### src/rtl/vga_timing_prog.sv
// Runtime-programmable raster timing generator with scaled framebuffer addressing.
// X/Y/POS registered; DE/H_SYNC/V_SYNC/FRAME_START trail them by LAT cycles.
module vga_timing_prog #(
  parameter int XSZ     = 12,
  parameter int YSZ     = 11,
  parameter int POSSZ   = 19,
  parameter int LAT     = 2,
  parameter int DEF_HA  = 640,
  parameter int DEF_HFP = 16,
  parameter int DEF_HS  = 96,
  parameter int DEF_HBP = 48,
  parameter int DEF_VA  = 480,
  parameter int DEF_VFP = 10,
  parameter int DEF_VS  = 2,
  parameter int DEF_VBP = 33
) (
  input  logic             CLK,
  input  logic             RST,
  input  logic             CFG_WE,
  input  logic [3:0]       CFG_ADDR,
  input  logic [XSZ-1:0]   CFG_DATA,
  output logic             CFG_PENDING,
  output logic [XSZ-1:0]   X,
  output logic [YSZ-1:0]   Y,
  output logic [POSSZ-1:0] POS,
  output logic             DE,
  output logic             H_SYNC,
  output logic             V_SYNC,
  output logic             FRAME_START
);

  localparam logic [XSZ-1:0] D_HA    = XSZ'(DEF_HA);
  localparam logic [XSZ-1:0] D_HFP   = XSZ'(DEF_HFP);
  localparam logic [XSZ-1:0] D_HS    = XSZ'(DEF_HS);
  localparam logic [XSZ-1:0] D_HBP   = XSZ'(DEF_HBP);
  localparam logic [YSZ-1:0] D_VA    = YSZ'(DEF_VA);
  localparam logic [YSZ-1:0] D_VFP   = YSZ'(DEF_VFP);
  localparam logic [YSZ-1:0] D_VS    = YSZ'(DEF_VS);
  localparam logic [YSZ-1:0] D_VBP   = YSZ'(DEF_VBP);
  localparam logic [3:0]     D_CTRL  = 4'b0011;
  localparam logic [XSZ-1:0] D_HLAST = XSZ'(DEF_HA + DEF_HFP + DEF_HS + DEF_HBP - 1);
  localparam logic [YSZ-1:0] D_VLAST = YSZ'(DEF_VA + DEF_VFP + DEF_VS + DEF_VBP - 1);
  localparam logic [3:0]     PIPE_RST = {1'b0, D_CTRL[0], D_CTRL[1], 1'b0};

  logic [XSZ-1:0]   ha, hfp, hs, hbp, sh_ha, sh_hfp, sh_hs, sh_hbp;
  logic [XSZ-1:0]   sh_ha_n, sh_hfp_n, sh_hs_n, sh_hbp_n;
  logic [YSZ-1:0]   va, vfp, vs, vbp, sh_va, sh_vfp, sh_vs, sh_vbp;
  logic [YSZ-1:0]   sh_va_n, sh_vfp_n, sh_vs_n, sh_vbp_n;
  logic [3:0]       ctrl, sh_ctrl, sh_ctrl_n;
  logic [XSZ-1:0]   h_last;
  logic [YSZ-1:0]   v_last;
  logic             wr_ok, line_end, commit;
  logic [XSZ-1:0]   hs_start, hs_stop;
  logic [YSZ-1:0]   vs_start, vs_stop;
  logic             vis, hs_raw, vs_raw;
  logic [1:0]       s_mask, xs;
  logic             xs_full, y_full;
  logic [POSSZ-1:0] lbase, pos_inc;
  logic [3:0]       raw;

  // Next shadow value, so a write on the commit cycle is folded into the commit.
  always_comb begin
    sh_ha_n  = sh_ha;  sh_hfp_n = sh_hfp; sh_hs_n = sh_hs; sh_hbp_n = sh_hbp;
    sh_va_n  = sh_va;  sh_vfp_n = sh_vfp; sh_vs_n = sh_vs; sh_vbp_n = sh_vbp;
    sh_ctrl_n = sh_ctrl;
    wr_ok = 1'b0;
    if (CFG_WE) begin
      case (CFG_ADDR)
        4'd0: if (CFG_DATA != '0) begin sh_ha_n = CFG_DATA; wr_ok = 1'b1; end
        4'd1: begin sh_hfp_n = CFG_DATA; wr_ok = 1'b1; end
        4'd2: begin sh_hs_n  = CFG_DATA; wr_ok = 1'b1; end
        4'd3: begin sh_hbp_n = CFG_DATA; wr_ok = 1'b1; end
        4'd4: if (CFG_DATA[YSZ-1:0] != '0) begin sh_va_n = CFG_DATA[YSZ-1:0]; wr_ok = 1'b1; end
        4'd5: begin sh_vfp_n = CFG_DATA[YSZ-1:0]; wr_ok = 1'b1; end
        4'd6: begin sh_vs_n  = CFG_DATA[YSZ-1:0]; wr_ok = 1'b1; end
        4'd7: begin sh_vbp_n = CFG_DATA[YSZ-1:0]; wr_ok = 1'b1; end
        4'd8: begin sh_ctrl_n = CFG_DATA[3:0]; wr_ok = 1'b1; end
        default: ;
      endcase
    end
  end

  assign line_end = (X == h_last);
  assign commit   = line_end && (Y == v_last);

  always_ff @(posedge CLK or posedge RST) begin
    if (RST) begin
      {sh_ha, sh_hfp, sh_hs, sh_hbp} <= {D_HA, D_HFP, D_HS, D_HBP};
      {sh_va, sh_vfp, sh_vs, sh_vbp} <= {D_VA, D_VFP, D_VS, D_VBP};
      {ha, hfp, hs, hbp}             <= {D_HA, D_HFP, D_HS, D_HBP};
      {va, vfp, vs, vbp}             <= {D_VA, D_VFP, D_VS, D_VBP};
      sh_ctrl     <= D_CTRL;
      ctrl        <= D_CTRL;
      h_last      <= D_HLAST;
      v_last      <= D_VLAST;
      CFG_PENDING <= 1'b0;
    end else begin
      {sh_ha, sh_hfp, sh_hs, sh_hbp} <= {sh_ha_n, sh_hfp_n, sh_hs_n, sh_hbp_n};
      {sh_va, sh_vfp, sh_vs, sh_vbp} <= {sh_va_n, sh_vfp_n, sh_vs_n, sh_vbp_n};
      sh_ctrl <= sh_ctrl_n;
      if (commit) begin
        {ha, hfp, hs, hbp} <= {sh_ha_n, sh_hfp_n, sh_hs_n, sh_hbp_n};
        {va, vfp, vs, vbp} <= {sh_va_n, sh_vfp_n, sh_vs_n, sh_vbp_n};
        ctrl        <= sh_ctrl_n;
        h_last      <= sh_ha_n + sh_hfp_n + sh_hs_n + sh_hbp_n - 1'b1;
        v_last      <= sh_va_n + sh_vfp_n + sh_vs_n + sh_vbp_n - 1'b1;
        CFG_PENDING <= 1'b0;
      end else if (wr_ok) begin
        CFG_PENDING <= 1'b1;
      end
    end
  end

  always_ff @(posedge CLK or posedge RST) begin
    if (RST) begin
      X <= '0;
      Y <= '0;
    end else if (line_end) begin
      X <= '0;
      Y <= (Y == v_last) ? '0 : Y + 1'b1;
    end else begin
      X <= X + 1'b1;
    end
  end

  assign hs_start = ha + hfp;
  assign hs_stop  = hs_start + hs;
  assign vs_start = va + vfp;
  assign vs_stop  = vs_start + vs;
  assign vis      = (X < ha) && (Y < va);
  assign hs_raw   = (X >= hs_start) && (X < hs_stop);
  assign vs_raw   = (Y >= vs_start) && (Y < vs_stop);

  // Scale shift 3 behaves as 2, so the group mask is at most 2'b11.
  assign s_mask  = (ctrl[3:2] == 2'd0) ? 2'b00 : (ctrl[3:2] == 2'd1) ? 2'b01 : 2'b11;
  assign xs_full = (xs == s_mask);
  assign y_full  = ((Y[1:0] & s_mask) == s_mask);
  assign pos_inc = (vis && xs_full) ? POS + 1'b1 : POS;

  always_ff @(posedge CLK or posedge RST) begin
    if (RST) begin
      POS   <= '0;
      lbase <= '0;
      xs    <= '0;
    end else if (commit) begin
      POS   <= '0;
      lbase <= '0;
      xs    <= '0;
    end else if (line_end) begin
      xs <= '0;
      if ((Y < va) && y_full) begin
        lbase <= pos_inc;
        POS   <= pos_inc;
      end else begin
        POS <= lbase;
      end
    end else if (vis) begin
      xs  <= xs_full ? 2'b00 : xs + 1'b1;
      POS <= pos_inc;
    end
  end

  assign raw = {vis, hs_raw ^ ctrl[0], vs_raw ^ ctrl[1], (X == '0) && (Y == '0)};

  generate
    if (LAT == 0) begin : g_nolat
      assign {DE, H_SYNC, V_SYNC, FRAME_START} = raw;
    end else begin : g_lat
      logic [3:0] pipe [LAT];
      always_ff @(posedge CLK or posedge RST) begin
        if (RST) begin
          for (int i = 0; i < LAT; i++) pipe[i] <= PIPE_RST;
        end else begin
          pipe[0] <= raw;
          for (int i = 1; i < LAT; i++) pipe[i] <= pipe[i-1];
        end
      end
      assign {DE, H_SYNC, V_SYNC, FRAME_START} = pipe[LAT-1];
    end
  endgenerate

endmodule

### config.mk
export PLATFORM = asap7
export DESIGN_NAME = vga_timing_prog
export DESIGN_NICKNAME = d
export VERILOG_FILES = /design/src/rtl/vga_timing_prog.sv
export SDC_FILE = /design/constraint.sdc
export NUM_CORES = 1
export LEC_CHECK = 0
export BUFFER_PORTS_ARGS = -buffer_cell BUFx2_ASAP7_75t_R
export CAP_MARGIN = 15
export CELL_PAD_IN_SITES_DETAIL_PLACEMENT = 1
export CELL_PAD_IN_SITES_GLOBAL_PLACEMENT = 2
export CORE_ASPECT_RATIO = 0.75
export CORE_MARGIN = 1
export CORE_UTILIZATION = 35
export CORNER = TC
export DETAILED_ROUTE_END_ITERATION = 7
export GPL_TIMING_DRIVEN = 1
export PLACE_DENSITY = 0.75
export SETUP_SLACK_MARGIN = 2.0
export SLEW_MARGIN = 10
export SYNTH_ARGS = -nofsm -noshare
export SYNTH_HDL_FRONTEND = slang
export SYNTH_SLANG_ARGS = --single-unit
### constraint.sdc
# times in ps, capacitances in fF
create_clock -name CLK -period 1690 [get_ports CLK]
set_input_delay 253.5 -clock CLK [delete_from_list [all_inputs] [get_ports CLK]]
set_output_delay 253.5 -clock CLK [all_outputs]
set_load 5 [all_outputs]
==> impl_metrics.py, run 1 <==
metrics = {
    "outcome": {
        "outcome": "finished, final reports clean",
    },
    "clock_network": {
        "cts_resized": 0,
        "clock_path_buffers": 3,
        "clk_latency_ps": 90,
        "cts_root_buf": "BUFx8",
        "hold_buffers": 0,
        "cts_setup_buffers": 0,
        "clkSinkCount": 264,
        "htreeDepth": 1,
        "cts_tree": "done",
        "cts_made_buffers": 16,
        "clk_pin_slew_worst_paths_ps": 18,
    },
    "die": {
        "io_pins": 66,
        "rows": 87,
        "die_height_um": 25.8,
        "core_sq_um": 745,
        "die_area_sq_um": 870,
        "start_util": 0.355,
        "die_w_um": 33.7,
    },
    "grt": {
        "grt.overflow.total": 0,
        "grt_pass1_vias": 15504,
        "grt_first_pass_wirelength_mm": 9.46,
        "grt_max_degree": 101,
        "grt_use_total": 0.0857,
    },
    "placement": {
        "dpl_cell_area_sq_um": 276,
        "port_buffers": 65,
        "place_ws_ps": 618,
        "dp_hpwl_mm": 4.74,
        "place_inst": 2235,
        "gp_congestion": 0.579,
    },
    "power": {
        "ir_worst_vdd_mv": 1.14,
        "leakagePower_nw": 197,
        "fin_total_pwr_mw": 1.24,
        "powerDensity_nw_per_um2": 4370,
    },
    "critical_path": {
        "cp_common_cell": "MAJx2",
        "cp_slowest_cell": "OR5x1",
        "arrival_ps": 1046,
        "cp-endpoint": "v_last[10]$_DFFE_PP0P_",
        "r2r_cells": 17,
        "r2r_slack_ps": 915,
        "crit_chain": "BUFx2 -> OR4x1 -> OR5x1 -> INVx1 -> OR5x1 -> OA21x2 -> XNOR2x2 -> FAx1 -> INVx1 -> FAx1 -> INVx1 -> AND3x1 -> FAx1 -> MAJx2 -> MAJx2 -> INVx1 -> FAx1 -> MAJx2 -> MAJx2 -> MAJx2 -> MAJx2 -> XNOR2x2 -> OA21x2",
        "endpoint_kind": "flop",
        "cp_top_family": "adder cells",
        "cp_max_fo": 19,
        "cpPeakStageDelay_ps": 83,
        "cp_num_buf_inv": 5,
        "timing.rr.start": "vfp[0]$_DFFE_PP0P_",
        "r2r-end": "g_lat.pipe[5]$_DFF_PP1_",
        "worstSetupStartpoint": "CFG_DATA[1]",
        "crit_type": "in -> reg",
        "critPathRequiredTime_ps": 1755,
        "path_depth": 23,
        "crit_path_start_kind": "primary input",
    },
    "timing": {
        "setup_viol": 0,
        "hold_ws_ps": 39.8,
        "drv_slew": 0,
        "tightest_slew_ps": 308,
        "post-route-period-util": 0.580,
        "layout_setup_ws_ps": 710,
        "finalHoldViolations": 0,
        "rsz0062_at_grt": "no",
        "tns_ps": 0,
        "clock_skew_ps": 10.2,
        "relSlewSlack": 0.0360,
        "max_freq_mhz": 1020,
        "post-route-min-period_ps": 980,
    },
    "layout": {
        "nets": 2107,
        "drive_gt1_frac": 0.325,
        "layout.cells.non_filler": 2263,
        "syn_to_final_growth_pct": 6.98,
        "n_antenna_cell": 0,
        "final_core_util": 0.380,
        "final_area_sq_um": 283,
        "reg_top3": "POS (19), lbase (19)",
    },
    "yosys": {
        "yosysMostFrequentCell": "DFFASRHQNx1",
        "synthAdderAreaFrac": 0.0712,
        "synthArstFlopShare": 1.00,
        "synthCells": 1844,
        "synth_top_area_share": 0.379,
        "avgSynthCellArea_sq_um": 0.143,
        "ys.flop_type": "DFFASRHQNx1",
        "netlist_area_sq_um": 264,
        "synth_commonest_cells": "DFFASRHQNx1 (264), INVx1 (174), OA21x2 (163), BUFx2 (159), NAND2x1 (154)",
        "synth_xor_area_frac": 0.106,
        "ys.warnings.count": 1,
        "synth_comb_area_leader": "compound AO/OA/AOI/OAI gates",
        "ys_types": 44,
        "yosysTopAreaCell": "DFFASRHQNx1",
        "synthTopCellsByArea": "DFFASRHQNx1 (38%), XNOR2x2 (7.3%), OA21x2 (6.3%), NAND2x1 (5.1%), BUFx2 (4.4%)",
        "seq_area_frac_synth": 0.379,
        "synth_compound_area_frac": 0.200,
        "synth-seq-cells": 264,
        "synth-simple-area-share": 0.168,
    },
    "drt": {
        "drc_errors": 0,
        "drtIter0Drc": 448,
        "wl_per_cell_um": 2.81,
        "drt-pass1-iter-count": 4,
        "wl_mm": 6.36,
        "viasPerCell": 7.87,
        "vias": 17816,
        "antenna_left": 0,
    },
    "hold_path": {
        "hold_class": "reg -> reg",
    },
    "run": {
        "cap_violations": 0,
    },
}
-- cell type report --
type | instances | area, sq um
flip-flops and latches | 264 | 100
fillers | 4204 | 462
multi-input cells | 1238 | 144
clock inverters | 5 | 0.991
repair buffers | 77 | 6.02
well taps | 218 | 6.36
inverters | 174 | 7.65
clock buffers | 23 | 5.88
tie cells | 264 | 11.5
-- worst reg2reg max path: cells and delay by family (launching register included) --
| family | cells | stage delay, ps |
|---|---|---|
| adders and majority gates | 9 | 456 |
| and+or+nand+nor | 4 | 112 |
| DFF | 1 | 75 |
| AOI/OAI and AO/OA | 2 | 58 |
| xor gates and xnor gates | 1 | 29 |
| buffers and inverters | 1 | 21 |
-- power breakdown --
| group | internal (mW) | switching [mW] |
|---|---|---|
| Sequential | 0.216 | 0.0647 |
| Combinational | 0.423 | 0.387 |
| Clock | 0.0746 | 0.0694 |
| Total | 0.714 | 0.521 |
-- placed cells by master, fill, tap and decap left out, drive strengths merged, types with 25 or more instances in the layout --
cell type | netlist | layout
OR2 | 52 | 52
OAI21 | 27 | 27
AND2 | 48 | 48
OAI22 | 25 | 25
XOR2 | 51 | 51
AND3 | 38 | 38
XNOR2 | 124 | 124
NOR2 | 74 | 74
OR3 | 63 | 63
NAND2 | 154 | 154
OA21 | 163 | 163
TIEHI | 1 | 264
BUF | 167 | 100
DFFASRHQN | 264 | 264
FA | 53 | 53
INV | 174 | 177
MAJ | 61 | 61
AO21 | 114 | 114
-- worst min-delay path by stage --
stage	endpoint	cells past startpoint	start	slack, ps
6_report	V_SYNC$_DFF_PP1_	1	g_lat.pipe[5]$_DFF_PP1_	40
5_1_grt	FRAME_START$_DFF_PP0_	1	g_lat.pipe[4]$_DFF_PP0_	43
4_1_cts	V_SYNC$_DFF_PP1_	1	g_lat.pipe[5]$_DFF_PP1_	40
3_5_place_dp	V_SYNC$_DFF_PP1_	1	g_lat.pipe[5]$_DFF_PP1_	47
3_3_place_gp	DE$_DFF_PP0_	1	g_lat.pipe[7]$_DFF_PP0_	47
2_1_floorplan	DE$_DFF_PP0_	1	g_lat.pipe[7]$_DFF_PP0_	47
-- kinds of logic after synthesis --
| logic type | Yosys count |
|---|---|
| AO/OA/AOI/OAI | 457 |
| flip-flops | 264 |
| XOR/XNOR | 175 |
| buffers and inverters | 341 |
| other | 1 |
| adder cells (fa/ha/maj) | 114 |
| AND/OR/NAND/NOR | 492 |
-- per-layer routing --
layer | vias up | GRT usage | wire, um
M1 | 6165 | - | -
M2 | 10716 | 0.256 | 3120
M3 | 865 | 0.146 | 2680
M4 | 70 | 0.0118 | 478
M5 | 0 | 0.00891 | 88
M6 | 0 | 0 | 0
M7 | - | 0 | 0
Power figures use the tool's default switching activity.
==> run 2, diff against run 1 <==
--- a/config.mk
+++ b/config.mk
@@ -15,7 +15,7 @@
 export CORNER = TC
 export DETAILED_ROUTE_END_ITERATION = 7
 export GPL_TIMING_DRIVEN = 1
-export PLACE_DENSITY = 0.75
+export PLACE_DENSITY = 0.77
 export SETUP_SLACK_MARGIN = 2.0
 export SLEW_MARGIN = 10
 export SYNTH_ARGS = -nofsm -noshare
==> constraint.sdc (replaced) <==
# times in ps, capacitances in fF
create_clock -name CLK -period 810 [get_ports CLK]
set_input_delay 121.5 -clock CLK [delete_from_list [all_inputs] [get_ports CLK]]
set_output_delay 121.5 -clock CLK [all_outputs]
set_load 5 [all_outputs]
==> run 2 against run 1 <==
Compared with the run above:
- cell area increased by 1.9%
- sequential share of layout area is 0.65 points lower
- setup slack worse by 670 ps
- clock power grew 110%
- die area unchanged
- core utilization rose by 0.70 points
- combinational power is 120% higher
- clock skew fell by 0.74 ps
- highest routed layer unchanged
==> impl_metrics.py, run 2 (synthesis results as in run 1) <==
metrics = {
    "power": {
        "powerDensity_nw_per_um2": 9230,
        "ir_worst_vdd_mv": 3.49,
        "p_clk_frac": 0.114,
        "intPower_mw": 1.55,
        "combPwrFrac": 0.667,
        "seq_power_share": 0.219,
        "p_sw_mw": 1.11,
        "leakagePower_nw": 206,
        "p_sw_frac": 0.418,
    },
    "layout": {
        "n_antenna_cell": 0,
        "drive_gt1_frac": 0.344,
        "reg_top3": "POS (19), lbase (19)",
        "nets": 2165,
        "syn_to_final_growth_pct": 8.97,
        "final_area_sq_um": 288,
        "final_cell_mix": "DFFASRHQNx1 (264), TIEHIx1 (264), INVx1 (172)",
    },
    "placement": {
        "dpl_cell_area_sq_um": 281,
        "port_buffers": 65,
        "gp_congestion": 0.562,
        "dp_hpwl_mm": 4.79,
    },
    "outcome": {
        "outcome": "finished, final reports clean",
    },
    "critical_path": {
        "cp_max_fo": 3,
        "arrival_ps": 833,
        "crit_type": "reg -> reg",
        "cp-endpoint": "g_lat.pipe[5]$_DFF_PP1_",
        "r2r-end": "g_lat.pipe[5]$_DFF_PP1_",
        "endpoint_kind": "flop",
        "worstSetupStartpoint": "vfp[0]$_DFFE_PP0P_",
        "r2r_cells": 17,
        "critPathRequiredTime_ps": 875,
        "crit_path_start_kind": "flop",
        "timing.rr.start": "vfp[0]$_DFFE_PP0P_",
        "r2r_slack_ps": 42,
    },
    "drt": {
        "drt-pass1-iter-count": 4,
        "viasPerCell": 7.74,
        "m3_length_mm": 2.78,
        "drtIter0Drc": 482,
        "wl_mm": 6.34,
        "vias": 17959,
        "antenna_left": 0,
        "wl_m4_um": 537,
        "wl_per_cell_um": 2.73,
        "drc_errors": 0,
        "drt-m2-wl_mm": 2.94,
    },
    "die": {
        "die_height_um": 25.8,
        "die_area_sq_um": 870,
        "rows": 87,
        "io_pins": 66,
        "core_sq_um": 745,
        "die_w_um": 33.7,
        "start_util": 0.355,
    },
    "run": {
        "cap_violations": 0,
    },
    "clock_network": {
        "clkSinkCount": 264,
        "htreeDepth": 1,
        "clk_pin_slew_worst_paths_ps": 19,
        "cts_made_buffers": 16,
        "clk_latency_ps": 88,
        "cts_resized": 0,
        "clock_path_buffers": 3,
        "cts_root_buf": "BUFx8",
        "cts_tree": "done",
    },
    "grt": {
        "grt_use_total": 0.0858,
        "grt_pass1_vias": 16002,
        "grt.overflow.total": 0,
        "grt_first_pass_wirelength_mm": 9.51,
        "grt_max_degree": 88,
    },
    "timing": {
        "max_freq_mhz": 1300,
        "post-route-period-util": 0.948,
        "post-route-min-period_ps": 768,
        "hold_ws_ps": 42.9,
        "setup_viol": 0,
        "clock_skew_ps": 9.46,
        "rsz0062_at_grt": "no",
        "drv_slew": 0,
        "finalHoldViolations": 0,
        "tightest_slew_ps": 245,
        "relSlewSlack": 0.234,
    },
    "hold_path": {
        "hold_class": "reg -> reg",
    },
}
==> run 2: cell types whose count changed in the layout (fill, tap and decap cells not counted), sizes merged <==
cell,delta
BUF,+60
CKINVDC,-1
INV,-1
==> run 2: layout make-up <==
type                    count  area, sq um
multi-input cells        1238          144
well taps                 218         6.36
fillers                  4271          457
flip-flops and latches    264          100
clock inverters             3        0.510
repair buffers            135         11.3
inverters                 174         7.73
clock buffers              25         6.23
tie cells                 264         11.5
==> run 2: metal layers <==
metal | vias to the layer above | share of wire | global-route usage
M7 | - | 0 | 0
M6 | 0 | 0 | 0
M5 | 0 | 0.012 | 0.00800
M4 | 66 | 0.085 | 0.0167
M3 | 903 | 0.44 | 0.152
M2 | 10714 | 0.46 | 0.245
M1 | 6276 | - | -
==> run 2: worst min-delay path by stage <==
| stage | depth (start not counted) | from | end |
|---|---|---|---|
| after CTS | 1 | g_lat.pipe[4]$_DFF_PP0_ | FRAME_START$_DFF_PP0_ |
| after global routing | 2 | RST | vfp[0]$_DFFE_PP0P_ |
| after detailed placement | 1 | g_lat.pipe[7]$_DFF_PP0_ | DE$_DFF_PP0_ |
| final | 1 | g_lat.pipe[4]$_DFF_PP0_ | FRAME_START$_DFF_PP0_ |
| after global placement | 1 | g_lat.pipe[7]$_DFF_PP0_ | DE$_DFF_PP0_ |
| after floorplan | 1 | g_lat.pipe[7]$_DFF_PP0_ | DE$_DFF_PP0_ |
==> run 2: timing repair <==
action	4_1_cts	5_1_grt
setup endpoints to repair	0	1
hold buffers	0	0
setup buffers	0	2
==> run 2: power groups by stage <==
stage | sequential, mW | combinational (mW) | clock, mW
floorplan | 0.526 | 1.59 | 0
global placement | 0.587 | 1.75 | 0
detailed placement | 0.589 | 1.77 | 0
CTS | 0.582 | 1.78 | 0.308
global route | 0.590 | 1.86 | 0.319
finish | 0.582 | 1.77 | 0.303
==> run 2: worst max-delay path, cell delays in order, from the launching register on <==
cell and delay (ps):
DFFASRHQNx1 73, NOR2x1 21, FAx1 115, FAx1 51
INVx1 22, FAx1 44, FAx1 50, FAx1 72
OR2x2 36, AND2x2 20, AO32x1 31, OR3x1 32
MAJx2 30, MAJx2 30, MAJx2 30, MAJx2 28
OA22x2 28, XNOR2x2 28
==> run 2: per-stage QoR <==
stage           util  setup TNS, ps  power (mW)  setup slack (ps)  instances
4_1_cts        0.386              0        2.67              22.7       2319
5_1_grt        0.387              0        2.77              18.1       2321
2_1_floorplan      -           -176        2.12             -67.1       2107
3_3_place_gp   0.377          -67.7        2.34             -31.2       2291
6_report       0.387              0        2.66              42.0       2321
3_5_place_dp   0.377          -87.2        2.36             -37.1       2291
==> run 3, diff against run 2 <==
--- a/config.mk
+++ b/config.mk
@@ -13,9 +13,10 @@
 export CORE_MARGIN = 1
 export CORE_UTILIZATION = 35
 export CORNER = TC
+export CTS_CLUSTER_SIZE = 12
 export DETAILED_ROUTE_END_ITERATION = 7
 export GPL_TIMING_DRIVEN = 1
-export PLACE_DENSITY = 0.77
+export PLACE_DENSITY_LB_ADDON = 0.3
 export SETUP_SLACK_MARGIN = 2.0
 export SLEW_MARGIN = 10
 export SYNTH_ARGS = -nofsm -noshare
==> run 3 against run 2 <==
Compared with the run above:
- global-route usage up 0.26 points
- cell area grew 0.83%
- clock power up 17%
- setup slack improved by 3.2 ps
- count of clock-buffer cells in the layout did not move
- maximum frequency is 0.42% higher
- sequential share of layout area fell by 0.29 points
- first-iteration DRC count increased by 0.21%
- power increased by 1.7%
- critical path depth stayed put
- combinational power barely moved
==> impl_metrics.py, run 3 (synthesis results as in run 1) <==
metrics = {
    "critical_path": {
        "cp_common_cell": "FAx1",
        "cp_top_family": "adder cells",
        "cp_max_fo": 3,
        "crit_type": "reg -> reg",
        "path_depth": 17,
        "crit_path_start_kind": "flop",
        "arrival_ps": 836,
        "r2r_cells": 17,
        "critPathRequiredTime_ps": 882,
        "endpoint_kind": "flop",
        "cp_num_buf_inv": 1,
        "cp_slowest_cell": "FAx1",
        "cpPeakStageDelay_ps": 110,
        "crit_chain": "NOR2x1 -> FAx1 -> FAx1 -> INVx1 -> FAx1 -> FAx1 -> FAx1 -> OR2x2 -> AND2x2 -> AO32x1 -> OR3x1 -> MAJx2 -> MAJx2 -> MAJx2 -> MAJx2 -> OA22x2 -> XNOR2x2",
    },
    "layout": {
        "reg_top3": "POS (19), lbase (19)",
        "n_antenna_cell": 0,
        "syn_to_final_growth_pct": 9.87,
        "drive_gt1_frac": 0.347,
        "nets": 2184,
        "final_core_util": 0.390,
        "final_cell_mix": "DFFASRHQNx1 (264), TIEHIx1 (264), INVx1 (172)",
        "layout.cells.non_filler": 2329,
        "n_fill_cell": 4378,
    },
    "timing": {
        "post-route-period-util": 0.944,
        "post-route-min-period_ps": 765,
        "relSlewSlack": 0.342,
        "rsz0062_at_grt": "no",
        "setup_viol": 0,
        "finalHoldViolations": 0,
        "layout_setup_ws_ps": 45.2,
        "tightest_slew_ps": 211,
        "drv_slew": 0,
        "tns_ps": 0,
        "max_freq_mhz": 1310,
        "clock_skew_ps": 13.2,
    },
    "placement": {
        "place_ws_ps": -39.8,
        "place_inst": 2300,
        "gp_congestion": 0.566,
        "dp_hpwl_mm": 4.89,
        "port_buffers": 65,
    },
    "power": {
        "powerDensity_nw_per_um2": 9310,
        "intPower_mw": 1.59,
        "leakagePower_nw": 210,
        "p_sw_mw": 1.11,
        "combPwrFrac": 0.653,
        "ir_worst_vdd_mv": 3.58,
        "p_sw_frac": 0.410,
        "p_clk_frac": 0.131,
        "seq_power_share": 0.217,
        "fin_total_pwr_mw": 2.70,
    },
    "grt": {
        "grt_max_degree": 103,
        "grt_pass1_vias": 16052,
        "grt.overflow.total": 0,
        "grt_use_total": 0.0884,
        "grt_first_pass_wirelength_mm": 9.74,
    },
    "die": {
        "die_height_um": 25.8,
        "io_pins": 66,
        "rows": 87,
        "die_area_sq_um": 870,
        "core_sq_um": 745,
        "start_util": 0.355,
        "die_w_um": 33.7,
    },
    "clock_network": {
        "clkSinkCount": 264,
        "hold_buffers": 0,
        "cts_made_buffers": 25,
        "cts_root_buf": "BUFx8",
        "cts_tree": "done",
        "clock_path_buffers": 3,
        "cts_resized": 0,
        "clk_latency_ps": 99,
        "htreeDepth": 1,
        "clk_pin_slew_worst_paths_ps": 13,
    },
    "drt": {
        "vias": 18054,
        "drt-pass1-iter-count": 4,
        "wl_mm": 6.51,
        "wl_m4_um": 491,
        "drtIter0Drc": 483,
        "drc_errors": 0,
        "m3_length_mm": 2.82,
        "antenna_left": 0,
        "wl_per_cell_um": 2.79,
        "highest_layer": "M6",
        "viasPerCell": 7.75,
        "drt-m2-wl_mm": 3.12,
    },
    "outcome": {
        "outcome": "finished, final reports clean",
    },
    "hold_path": {
        "hold_class": "in -> async",
    },
    "run": {
        "cap_violations": 0,
    },
}
run 3: cell count changes in the layout (fill, tap and decap cells not counted), sizes merged:
| cell | before | now |
|---|---|---|
| BUF | 160 | 170 |
| INV | 176 | 174 |
run 3: layer usage:
metal	global-route usage	up-vias
M7	0	-
M6	0	0
M5	0.00805	2
M4	0.0160	77
M3	0.157	808
M2	0.253	10861
M1	-	6306
run 3: per-stage QoR:
stage	instance area (sq um)	hold WS [ps]
global placement	282	46.9
detailed placement	282	47.5
global route	290	32.4
CTS	290	42.1
floorplan	278	46.6
finish	290	37.8
run 3: worst paths after layout:
kind | startpoint | to | slack, ps
min in group CLK | g_lat.pipe[5]$_DFF_PP1_ | V_SYNC$_DFF_PP1_ | 45
max reg2reg | vfp[0]$_DFFE_PP0P_ | g_lat.pipe[5]$_DFF_PP1_ | 45
min | RST | vs[0]$_DFFE_PP0P_ | 38
max in group asynchronous | RST | ha[9]$_DFFE_PP1P_ | 499
min reg2reg | g_lat.pipe[5]$_DFF_PP1_ | V_SYNC$_DFF_PP1_ | 45
max | vfp[0]$_DFFE_PP0P_ | g_lat.pipe[5]$_DFF_PP1_ | 45
run 3: power by group through the flow:
| stage | combinational [mW] | clock [mW] | sequential (mW) |
|---|---|---|---|
| detailed placement | 1.77 | 0 | 0.591 |
| global route | 1.85 | 0.373 | 0.595 |
| CTS | 1.77 | 0.359 | 0.585 |
| floorplan | 1.59 | 0 | 0.526 |
| finish | 1.77 | 0.353 | 0.586 |
| global placement | 1.75 | 0 | 0.590 |
run 3: final cells by class:
| type | count | area [sq um] | share of cell area |
|---|---|---|---|
| Clock buffer | 25 | 7.58 | 0.0261 |
| Multi-Input combinational cell | 1238 | 144 | 0.497 |
| Timing Repair Buffer | 145 | 12.4 | 0.0426 |
| Tie cell | 264 | 11.5 | 0.0398 |
| Sequential cell | 264 | 100 | 0.345 |
| Clock inverter | 1 | 0.437 | 0.00151 |
| Tap cell | 218 | 6.36 | 0.0219 |
| Inverter | 174 | 7.73 | 0.0266 |
run 3: timing repair:
item / 4_1_cts / 5_1_grt
setup endpoints to repair: 0 / 1
endpoints found under the hold margin: 0 / 0
setup buffers: 0 / 2
run 3: worst register-to-register path: stages (launching register included):
cell and delay (ps):
DFFASRHQNx1 72, NOR2x1 23, FAx1 110, FAx1 51, INVx1 22, FAx1 43, FAx1 52, FAx1 70
OR2x2 35, AND2x2 20, AO32x1 31, OR3x1 33, MAJx2 31, MAJx2 30, MAJx2 31, MAJx2 28
OA22x2 28, XNOR2x2 29
